<file path="config.mk">
export PLATFORM = ihp-sg13g2
export DESIGN_NAME = seven_segment_scan_ctrl
export DESIGN_NICKNAME = d
export VERILOG_FILES = /design/src/rtl/seven_segment_scan_ctrl.sv
export SDC_FILE = /design/constraint.sdc
export NUM_CORES = 1
export LEC_CHECK = 0
export BUFFER_PORTS_ARGS = -buffer_cell sg13g2_buf_4
export CAP_MARGIN = 15
export CORE_MARGIN = 20
export CORE_UTILIZATION = 50
export DETAILED_ROUTE_END_ITERATION = 8
export MAX_ROUTING_LAYER = Metal4
export PLACE_DENSITY = 0.72
export SLEW_MARGIN = 0
export SYNTH_ARGS = -nofsm -noshare
export SYNTH_HDL_FRONTEND = slang
export SYNTH_SLANG_ARGS = --single-unit
export TNS_END_PERCENT = 1
</file>
<file path="constraint.sdc">
create_clock -name system_clock -period 4.6 [get_ports system_clock]
set_input_delay 0.92 -clock system_clock [delete_from_list [all_inputs] [get_ports system_clock]]
set_output_delay 0.92 -clock system_clock [all_outputs]
set_load 0.02 [all_outputs]
</file>
<file path="src/rtl/seven_segment_scan_ctrl.sv">
// Multiplexed common-anode seven-segment scanner with double-buffered inputs, blink, blank and PWM dimming.
// Define SEG7_LZ_BLANK_EN to darken leading zero digits (digit 0 and digits with dp set are always shown).
module seven_segment_scan_ctrl #(
    parameter int NUM_DIGITS   = 8,
    parameter int SCAN_DIV     = 3200,
    parameter int BRIGHT_W     = 4,
    parameter int BLINK_FRAMES = 64
) (
    input  logic                    system_clock,
    input  logic                    cpu_rst_n,
    input  logic [4*NUM_DIGITS-1:0] display_val,
    input  logic [NUM_DIGITS-1:0]   dp_in,
    input  logic [NUM_DIGITS-1:0]   blank_mask,
    input  logic [NUM_DIGITS-1:0]   blink_mask,
    input  logic [BRIGHT_W-1:0]     brightness,
    input  logic                    update,
    output logic [NUM_DIGITS-1:0]   anodes,
    output logic [6:0]              cathodes_out,
    output logic                    dp_out,
    output logic                    frame_done
);
    localparam int CNT_W = $clog2(SCAN_DIV);
    localparam int ON_W  = CNT_W + 1;
    localparam int IDX_W = (NUM_DIGITS > 1) ? $clog2(NUM_DIGITS) : 1;
    localparam int FC_W  = (BLINK_FRAMES > 1) ? $clog2(BLINK_FRAMES) : 1;
    localparam int STEP  = SCAN_DIV >> BRIGHT_W;
    localparam logic [CNT_W-1:0] CNT_LAST = CNT_W'(SCAN_DIV - 1);
    localparam logic [IDX_W-1:0] IDX_LAST = IDX_W'(NUM_DIGITS - 1);
    localparam logic [FC_W-1:0]  FC_LAST  = FC_W'(BLINK_FRAMES - 1);

    logic [CNT_W-1:0]        cnt_q, cnt_d;
    logic [IDX_W-1:0]        idx_q, idx_d;
    logic [FC_W-1:0]         frame_cnt_q, frame_cnt_d;
    logic                    blink_phase_q, blink_phase_d;
    logic                    pending_q, pending_d;
    logic                    bnd_dly_q;
    logic                    tick, boundary;

    logic [4*NUM_DIGITS-1:0] stage_val_q, stage_val_d, shadow_val_q, shadow_val_d;
    logic [NUM_DIGITS-1:0]   stage_dp_q, stage_dp_d, shadow_dp_q, shadow_dp_d;
    logic [NUM_DIGITS-1:0]   stage_blank_q, stage_blank_d, shadow_blank_q, shadow_blank_d;
    logic [NUM_DIGITS-1:0]   stage_blink_q, stage_blink_d, shadow_blink_q, shadow_blink_d;

    logic [NUM_DIGITS-1:0]   anodes_q, anodes_d;
    logic [6:0]              cathodes_q, cathodes_d;
    logic                    dp_q, dp_d;
    logic                    frame_done_q;
    logic [NUM_DIGITS-1:0]   lz_sup;
    logic [ON_W-1:0]         on_time;
    logic [3:0]              nib;
    logic                    lit;

    function automatic logic [6:0] seg_decode(input logic [3:0] n);
        case (n)
            4'h0: seg_decode = 7'h01;
            4'h1: seg_decode = 7'h4F;
            4'h2: seg_decode = 7'h12;
            4'h3: seg_decode = 7'h06;
            4'h4: seg_decode = 7'h4C;
            4'h5: seg_decode = 7'h24;
            4'h6: seg_decode = 7'h20;
            4'h7: seg_decode = 7'h0F;
            4'h8: seg_decode = 7'h00;
            4'h9: seg_decode = 7'h04;
            4'hA: seg_decode = 7'h08;
            4'hB: seg_decode = 7'h60;
            4'hC: seg_decode = 7'h31;
            4'hD: seg_decode = 7'h42;
            4'hE: seg_decode = 7'h30;
            default: seg_decode = 7'h38;
        endcase
    endfunction

    always_comb begin
        tick          = (cnt_q == CNT_LAST);
        boundary      = tick && (idx_q == '0);
        cnt_d         = tick ? '0 : cnt_q + CNT_W'(1);
        idx_d         = idx_q;
        frame_cnt_d   = frame_cnt_q;
        blink_phase_d = blink_phase_q;
        if (tick) begin
            idx_d = (idx_q == '0) ? IDX_LAST : idx_q - IDX_W'(1);
        end
        if (boundary) begin
            if (frame_cnt_q == FC_LAST) begin
                frame_cnt_d   = '0;
                blink_phase_d = ~blink_phase_q;
            end else begin
                frame_cnt_d = frame_cnt_q + FC_W'(1);
            end
        end

        stage_val_d    = stage_val_q;
        stage_dp_d     = stage_dp_q;
        stage_blank_d  = stage_blank_q;
        stage_blink_d  = stage_blink_q;
        shadow_val_d   = shadow_val_q;
        shadow_dp_d    = shadow_dp_q;
        shadow_blank_d = shadow_blank_q;
        shadow_blink_d = shadow_blink_q;
        pending_d      = pending_q;
        if (update && boundary) begin
            // Fresh data at the boundary bypasses staging so it shows in the frame starting now.
            stage_val_d    = display_val;
            stage_dp_d     = dp_in;
            stage_blank_d  = blank_mask;
            stage_blink_d  = blink_mask;
            shadow_val_d   = display_val;
            shadow_dp_d    = dp_in;
            shadow_blank_d = blank_mask;
            shadow_blink_d = blink_mask;
            pending_d      = 1'b0;
        end else begin
            if (update) begin
                stage_val_d   = display_val;
                stage_dp_d    = dp_in;
                stage_blank_d = blank_mask;
                stage_blink_d = blink_mask;
                pending_d     = 1'b1;
            end
            if (boundary && pending_q) begin
                shadow_val_d   = stage_val_q;
                shadow_dp_d    = stage_dp_q;
                shadow_blank_d = stage_blank_q;
                shadow_blink_d = stage_blink_q;
                pending_d      = 1'b0;
            end
        end
    end

`ifdef SEG7_LZ_BLANK_EN
    always_comb begin
        logic run;
        lz_sup = '0;
        run    = 1'b1;
        for (int k = NUM_DIGITS - 1; k >= 1; k--) begin
            run       = run && (shadow_val_q[4*k +: 4] == 4'h0) && !shadow_dp_q[k];
            lz_sup[k] = run;
        end
    end
`else
    assign lz_sup = '0;
`endif

    always_comb begin
        nib        = shadow_val_q[{idx_q, 2'b00} +: 4];
        on_time    = (ON_W'(brightness) + ON_W'(1)) * ON_W'(STEP);
        lit        = !shadow_blank_q[idx_q] && !(shadow_blink_q[idx_q] && blink_phase_q) &&
                     ({1'b0, cnt_q} < on_time) && !lz_sup[idx_q];
        anodes_d   = '1;
        cathodes_d = 7'h7F;
        dp_d       = 1'b1;
        if (lit) begin
            anodes_d   = ~(NUM_DIGITS'(1) << idx_q);
            cathodes_d = seg_decode(nib);
            dp_d       = ~shadow_dp_q[idx_q];
        end
    end

    always_ff @(posedge system_clock or negedge cpu_rst_n) begin
        if (!cpu_rst_n) begin
            cnt_q          <= '0;
            idx_q          <= IDX_LAST;
            frame_cnt_q    <= '0;
            blink_phase_q  <= 1'b0;
            pending_q      <= 1'b0;
            bnd_dly_q      <= 1'b0;
            stage_val_q    <= '0;
            stage_dp_q     <= '0;
            stage_blank_q  <= '0;
            stage_blink_q  <= '0;
            shadow_val_q   <= '0;
            shadow_dp_q    <= '0;
            shadow_blank_q <= '0;
            shadow_blink_q <= '0;
            anodes_q       <= '1;
            cathodes_q     <= 7'h7F;
            dp_q           <= 1'b1;
            frame_done_q   <= 1'b0;
        end else begin
            cnt_q          <= cnt_d;
            idx_q          <= idx_d;
            frame_cnt_q    <= frame_cnt_d;
            blink_phase_q  <= blink_phase_d;
            pending_q      <= pending_d;
            // Two-stage delay lines the pulse up with the first registered output of the new slot.
            bnd_dly_q      <= boundary;
            frame_done_q   <= bnd_dly_q;
            stage_val_q    <= stage_val_d;
            stage_dp_q     <= stage_dp_d;
            stage_blank_q  <= stage_blank_d;
            stage_blink_q  <= stage_blink_d;
            shadow_val_q   <= shadow_val_d;
            shadow_dp_q    <= shadow_dp_d;
            shadow_blank_q <= shadow_blank_d;
            shadow_blink_q <= shadow_blink_d;
            anodes_q       <= anodes_d;
            cathodes_q     <= cathodes_d;
            dp_q           <= dp_d;
        end
    end

    assign anodes       = anodes_q;
    assign cathodes_out = cathodes_q;
    assign dp_out       = dp_q;
    assign frame_done   = frame_done_q;
endmodule

</file>
# --- Word level (Yosys, flattened, before mapping) ---
# Memory sizes are Yosys's and may differ from the RTL's.
# Index checks and enable logic that the tools add are counted.
word_totals:
  regBits: 153
  romBits: 120
  inputBits: 63
  elab_cells: 81
  memories: 2
mem_list:
  columns: ["memory", "depth", "word_bits", "rd", "rd_clocked_by_memory_dff", "wr", "line_no", "text"]
  rows:
  - ["(no name shown)", 16, 7, 1, 0, 0, "54", "case (n)"]
  - ["(no name shown)", 8, 1, 1, 0, 0, "149", "({1'b0, cnt_q} < on_time) && !lz_sup[idx_q];"]
classes:
  add_sub_neg: 4
  multipliers: 1
  magnitude_cmp: 2
  eq_ne: 2
  shifts: 2
  muxes: 32
  n_bitwise: 3
  reduce_logical: 15
ops:
  columns: ["operator", "n"]
  rows:
  - ["$mux 32", 4]
  - ["$mux 8", 13]
  - ["$shiftx 32x6->4", 1]
  - ["$lt 12x13->1", 1]
  - ["$add 12x1->12 const B", 1]
  - ["$eq 12x12->1 const B", 1]
  - ["$mux 12", 1]
  - ["$mul 5x5->10 const B", 1]
  - ["$bmux 1 s3", 3]
  - ["$mux 1", 8]
  - ["$not 8->8", 1]
  - ["$shl 1x3->8 const A", 1]
  - ["$logic_and 1x1->1", 7]
  - ["$mux 7", 1]
  - ["$add 6x1->6 const B", 1]
  - ["$eq 6x6->1 const B", 1]
  - ["$mux 6", 1]
  - ["$add 4x1->5 const B", 1]
  - ["$lt 3x4->1 const B", 1]
  - ["$reduce_bool 2->1", 2]
  - ["$logic_not 1->1", 3]
  - ["$logic_not 3->1", 1]
  - ["$mux 3", 1]
  - ["$reduce_bool 3->1", 1]
  - ["other kinds (3)", 4]

# --- Longest topological paths before layout ---
depth:
  word_depth: 8
  mapped_depth: 12

# --- Least setup slack after synthesis ---
# No wires, ideal clock.
synth_path:
  path_kind: "input -> register"
  start: "input brightness[3]"
  end: "register anodes_q[7], in the netlist anodes[7]"
  setup_time_ns: 0.120
  arrival_ns: 1.965
  required_ns: 4.480
  slack_ns: 2.515
  stages: 10
  n_path_buf: 3
  path_cell_list: "buf_8 -> nor2b_1 -> nor3_1 -> or2_1 -> a221oi_1 -> a221oi_1 -> o21ai_1 -> buf_2 -> buf_8 -> and4_1"
synth_between:
  elab_chain_len: 6
synth_lines:
  columns: ["element", "line_no", "text"]
  rows:
  - ["from (decl)", "15", "input logic [BRIGHT_W-1:0] brightness,"]
  - ["$add 4x1->5", "147", "on_time = (ON_W'(brightness) + ON_W'(1)) * ON_W'(STEP);"]
  - ["$mul 5x5->10", "147", null]
  - ["$lt 12x13->1", "149", null]
  - ["$logic_and 1x1->1", "148", "lit = !shadow_blank_q[idx_q] && !(shadow_blink_q[idx_q] && blink_phase_q) &&"]
  - ["$logic_and 1x1->1", "149", null]
  - ["$mux 8", "153", "if (lit) begin"]
  - ["to (signal assigned)", "197", "anodes_q <= anodes_d;"]
  - ["to (decl)", "44", "logic [NUM_DIGITS-1:0] anodes_q, anodes_d;"]
# No other way between the ends.
# A chain may end at the register's enable or synchronous reset.

# --- Worst setup path after layout ---
layout_path:
  start: "register cnt_q[3]"
  end: "register shadow_val_q[14]"
layout_between:
  elab_chain_len: 4
  elab_cells_between_ends: 6
  classes_between: "1 x eq/ne; 1 x mux; 4 x reduce/logical"
layout_lines:
  columns: ["element", "line_no", "text"]
  rows:
  - ["from (decl)", "31", "logic [CNT_W-1:0] cnt_q, cnt_d;"]
  - ["from (signal assigned)", "181", "cnt_q <= cnt_d;"]
  - ["$eq 12x12->1 *", "75", "tick = (cnt_q == CNT_LAST);"]
  - ["$logic_and 1x1->1 *", "76", "boundary = tick && (idx_q == '0);"]
  - ["$logic_and 1x1->1 (on tied branches)", "102, 121", null]
  - ["$mux 32 or $reduce_bool 2->1 (tied branches)", null, null]
  - ["to (signal assigned)", "193", "shadow_val_q <= shadow_val_d;"]
  - ["to (decl)", "39", "logic [4*NUM_DIGITS-1:0] stage_val_q, stage_val_d, shadow_val_q, shadow_val_d;"]
# Mark *: on every way between the ends. The rest lies on a longest branch, timed or not.

==> reports/metrics.yaml <==
worst_setup_path:
  cp-end-kind: "register"
  required_ns: 4.85
  cp_max_fo: 8
  worstPathArrival_ns: 2.47
  path_class: "register to register"
  setup.worst_path.start_class: "register"
synthesis:
  fraction_of_post_synthesis_cell_area_in_the_top_cell_type_by_area_pct: 57.9
  synth_common_cells: "dfrbpq_1 (153), mux2_1 (109), o21ai_1 (33), nand2_1 (28), inv_1 (27)"
  synth_cells: 571
  synth_warnings: 1
  yosysUniqueCellTypes: 34
  synth.net_count: 634
  synth_seq_cells: 153
  yosysTopAreaCell: "dfrbpq_1"
  syn_area_per_cell_um2: 22.7
  ys_dominant_reg_cell: "dfrbpq_1"
  syn-cell-area_um2: 12900
  synth_sequential_area_ratio_pct: 57.9
  ys_top_cells_by_area: "dfrbpq_1 (58%), mux2_1 (15%), mux4_1 (2.9%)"
  synth.most_common_cell: "dfrbpq_1"
timing:
  period_share_pct: 48.4
  final_setup_violation_count: 0
  fanout_violations: 1
  fin_skew_ns: 0.00376
  unrepaired_setup_endpoints_after_global_routing: "false"
  timing.max_slew.rel_slack_pct: 85.1
  fmaxAchievable_mhz: 450
  finalHoldViolCount: 0
  slew_viol_final: 0
  slew_at_the_pin_closest_to_its_max_slew_limit_ns: 0.374
  setup_total_negative_slack_ns: 0
  fin_crit_ns: 2.22
drt:
  wl_metal3_um: 9080
  metal2_length_um: 11200
  average_routed_wire_per_standard_cell_um: 28.5
  detailroute.wirelength.metal4_um: 354
  finalWirelength_um: 20600
  firstDrtPassIters: 4
  route.detailed.drc: 0
  via_per_inst: 6.30
  drt_iter0_drc: 270
  antenna_violating_nets_post_route: 0
  num_vias: 4564
global_routing:
  antenna_found_initial: 0
  via_count_of_the_first_global_routing_pass: 4974
  grt-ovfl-total: 0
  grt_pass1_wl_um: 33000
  grt_max_degree: 17
  groute.usage.overall_pct: 9.70
pwr:
  power.share.sequential_pct: 53.5
  power_frac_clock_pct: 42.9
  vdd.ir_drop.worst_v: 0.00217
  sw_pwr_mw: 0.507
  swShare_pct: 14.7
  p_int_mw: 2.94
  total_leakage_power_nw: 711
  comb_power_share_pct: 3.6
  power.density_cell_area_nw_per_um2: 223
floorplanning:
  die-area_um2: 40400
  std_cell_rows: 41
  core_area_um2: 24800
  ioPinCount: 80
  initial_core_util_pct: 52.1
  floorplan.die.height_um: 201
  die_x_um: 201
  tapCellCount: 0
outcome:
  run_status: "complete, but fails checks"
  violations: "max-fanout violations"
cts:
  cts-root-to-sink-buffers: 3
  postCtsResizedCells: 0
  worst_setup_hold_path_clk_slew_ns: 0.03
  postCtsHoldBufs: 0
  ctsRootBufferMaster: "buf_8"
  numCtsBuffers: 49
  postCtsSetupRepairBufs: 0
  clock_sink_count: 153
  htree_num_levels: 5
  clk-insertion-delay-late_ns: 0.36
  cts_tree: "built"
finish:
  layout.filler_cells: 1182
  final_cell_count_no_fill: 724
  postLayoutCoreUtil_pct: 62.0
  finalNetCount: 782
  multiInputGateArea_um2: 4650
  regArea_um2: 7500
  fraction_of_final_layout_cells_with_drive_strength_greater_than_1_pct: 18.2
  insertedDiodeCount: 0
  syn2layout_area_growth_pct: 19.1
placed_design:
  dp_hpwl_um: 15400
  placed_cells: 668
  port_buffers: 79
  finalWeightedCongestion: 0.620
job:
  drv_cap: 0
worst_hold_path:
  worstHoldPathType: "register to register"
-- stage by stage --
stage                     cell area, µm²  setup WS (ns)  hold slack (ns)  total power [mW]
final                              15400           2.38            0.190              3.44
after global placement             13900           2.12            0.186              1.98
after floorplan                    12900           2.52            0.184              1.92
after CTS                          15400           2.34            0.190              3.46
after global routing               15400           2.16            0.198              3.53
after detailed placement           13900           2.05            0.185              1.98
-- sequential cells by signal, indices dropped and copies added (netlist names), 8 cells and up --
| signal | cells |
|---|---|
| shadow_blink_q | 8 |
| stage_blink_q | 8 |
| stage_val_q | 32 |
| shadow_val_q | 32 |
| shadow_blank_q | 8 |
| stage_dp_q | 8 |
| stage_blank_q | 8 |
| anodes | 8 |
| cnt_q | 12 |
| shadow_dp_q | 8 |
-- cell type report --
cell class | count | share of cell area [%]
Sequential cell | 153 | 48.6
Timing Repair Buffer | 138 | 10.2
Clock inverter | 7 | 0.247
Clock buffer | 49 | 9.76
Inverter | 27 | 0.954
Multi-Input combinational cell | 350 | 30.2
-- power groups by stage --
stage	Combinational [mW]	Clock, mW	Sequential (mW)
4_1_cts	0.127	1.49	1.84
3_3_place_gp	0.123	0	1.85
3_5_place_dp	0.126	0	1.85
2_1_floorplan	0.0629	0	1.85
5_1_grt	0.137	1.55	1.84
6_report	0.126	1.48	1.84
-- worst max-delay path: stages (launching register included) --
cell and delay, ns:
dfrbpq_1 0.21, and4_1 0.22, and4_1 0.28, nand2_2 0.16, nor2_2 0.15, o21ai_1 0.23, buf_1 0.23, buf_1 0.22
buf_1 0.22, mux2_1 0.18
-- per-layer routing --
metal	GRT usage (%)	up-vias	share of wire, %
Metal2	17.8	2083	54
Metal1	-	2416	-
Metal4	0	0	1.7
Metal3	10.9	65	44
Metal5	-	-	0
-- final timing paths --
kind | startpoint | endpoint | cells past startpoint | slack (ns)
worst min register to register | bnd_dly_q | frame_done | 0 | 0.19
worst max register to register | cnt_q[3] | shadow_val_q[14] | 9 | 2.38
min in group asynchronous | cpu_rst_n | stage_val_q[26] | 1 | 0.75
max in group asynchronous | cpu_rst_n | cathodes_out[1] | 6 | 2.73
worst min-delay path | bnd_dly_q | frame_done | 0 | 0.19
worst max-delay path | cnt_q[3] | shadow_val_q[14] | 9 | 2.38
-- cells by family after synthesis --
kind of cell / count (synthesis) / share of synthesized area [%]
compound gates: 71 / 5.41
xor+xnor: 21 / 2.35
flops: 153 / 57.9
simple gates: 139 / 9.97
mux: 119 / 18.2
buf+inv: 68 / 6.14
-- cell usage in the layout, fill, tap and decap left out, drive strengths merged --
cell and n:
mux4 10, nor2 16, inv 34, nand2 29
xnor2 16, mux2 109, a21oi 22, nand3 10
a221oi 5, nor2b 17, and2 16, buf 187
or2 3, nor4 2, nor3 6, nand3b 6
and3 3, nand4 5, a22oi 6, or3 1
dfrbpq 153, and4 8, nand2b 17, xor2 5
o21ai 33, a21o 5
No activity file was read; power rests on OpenSTA's default activity.
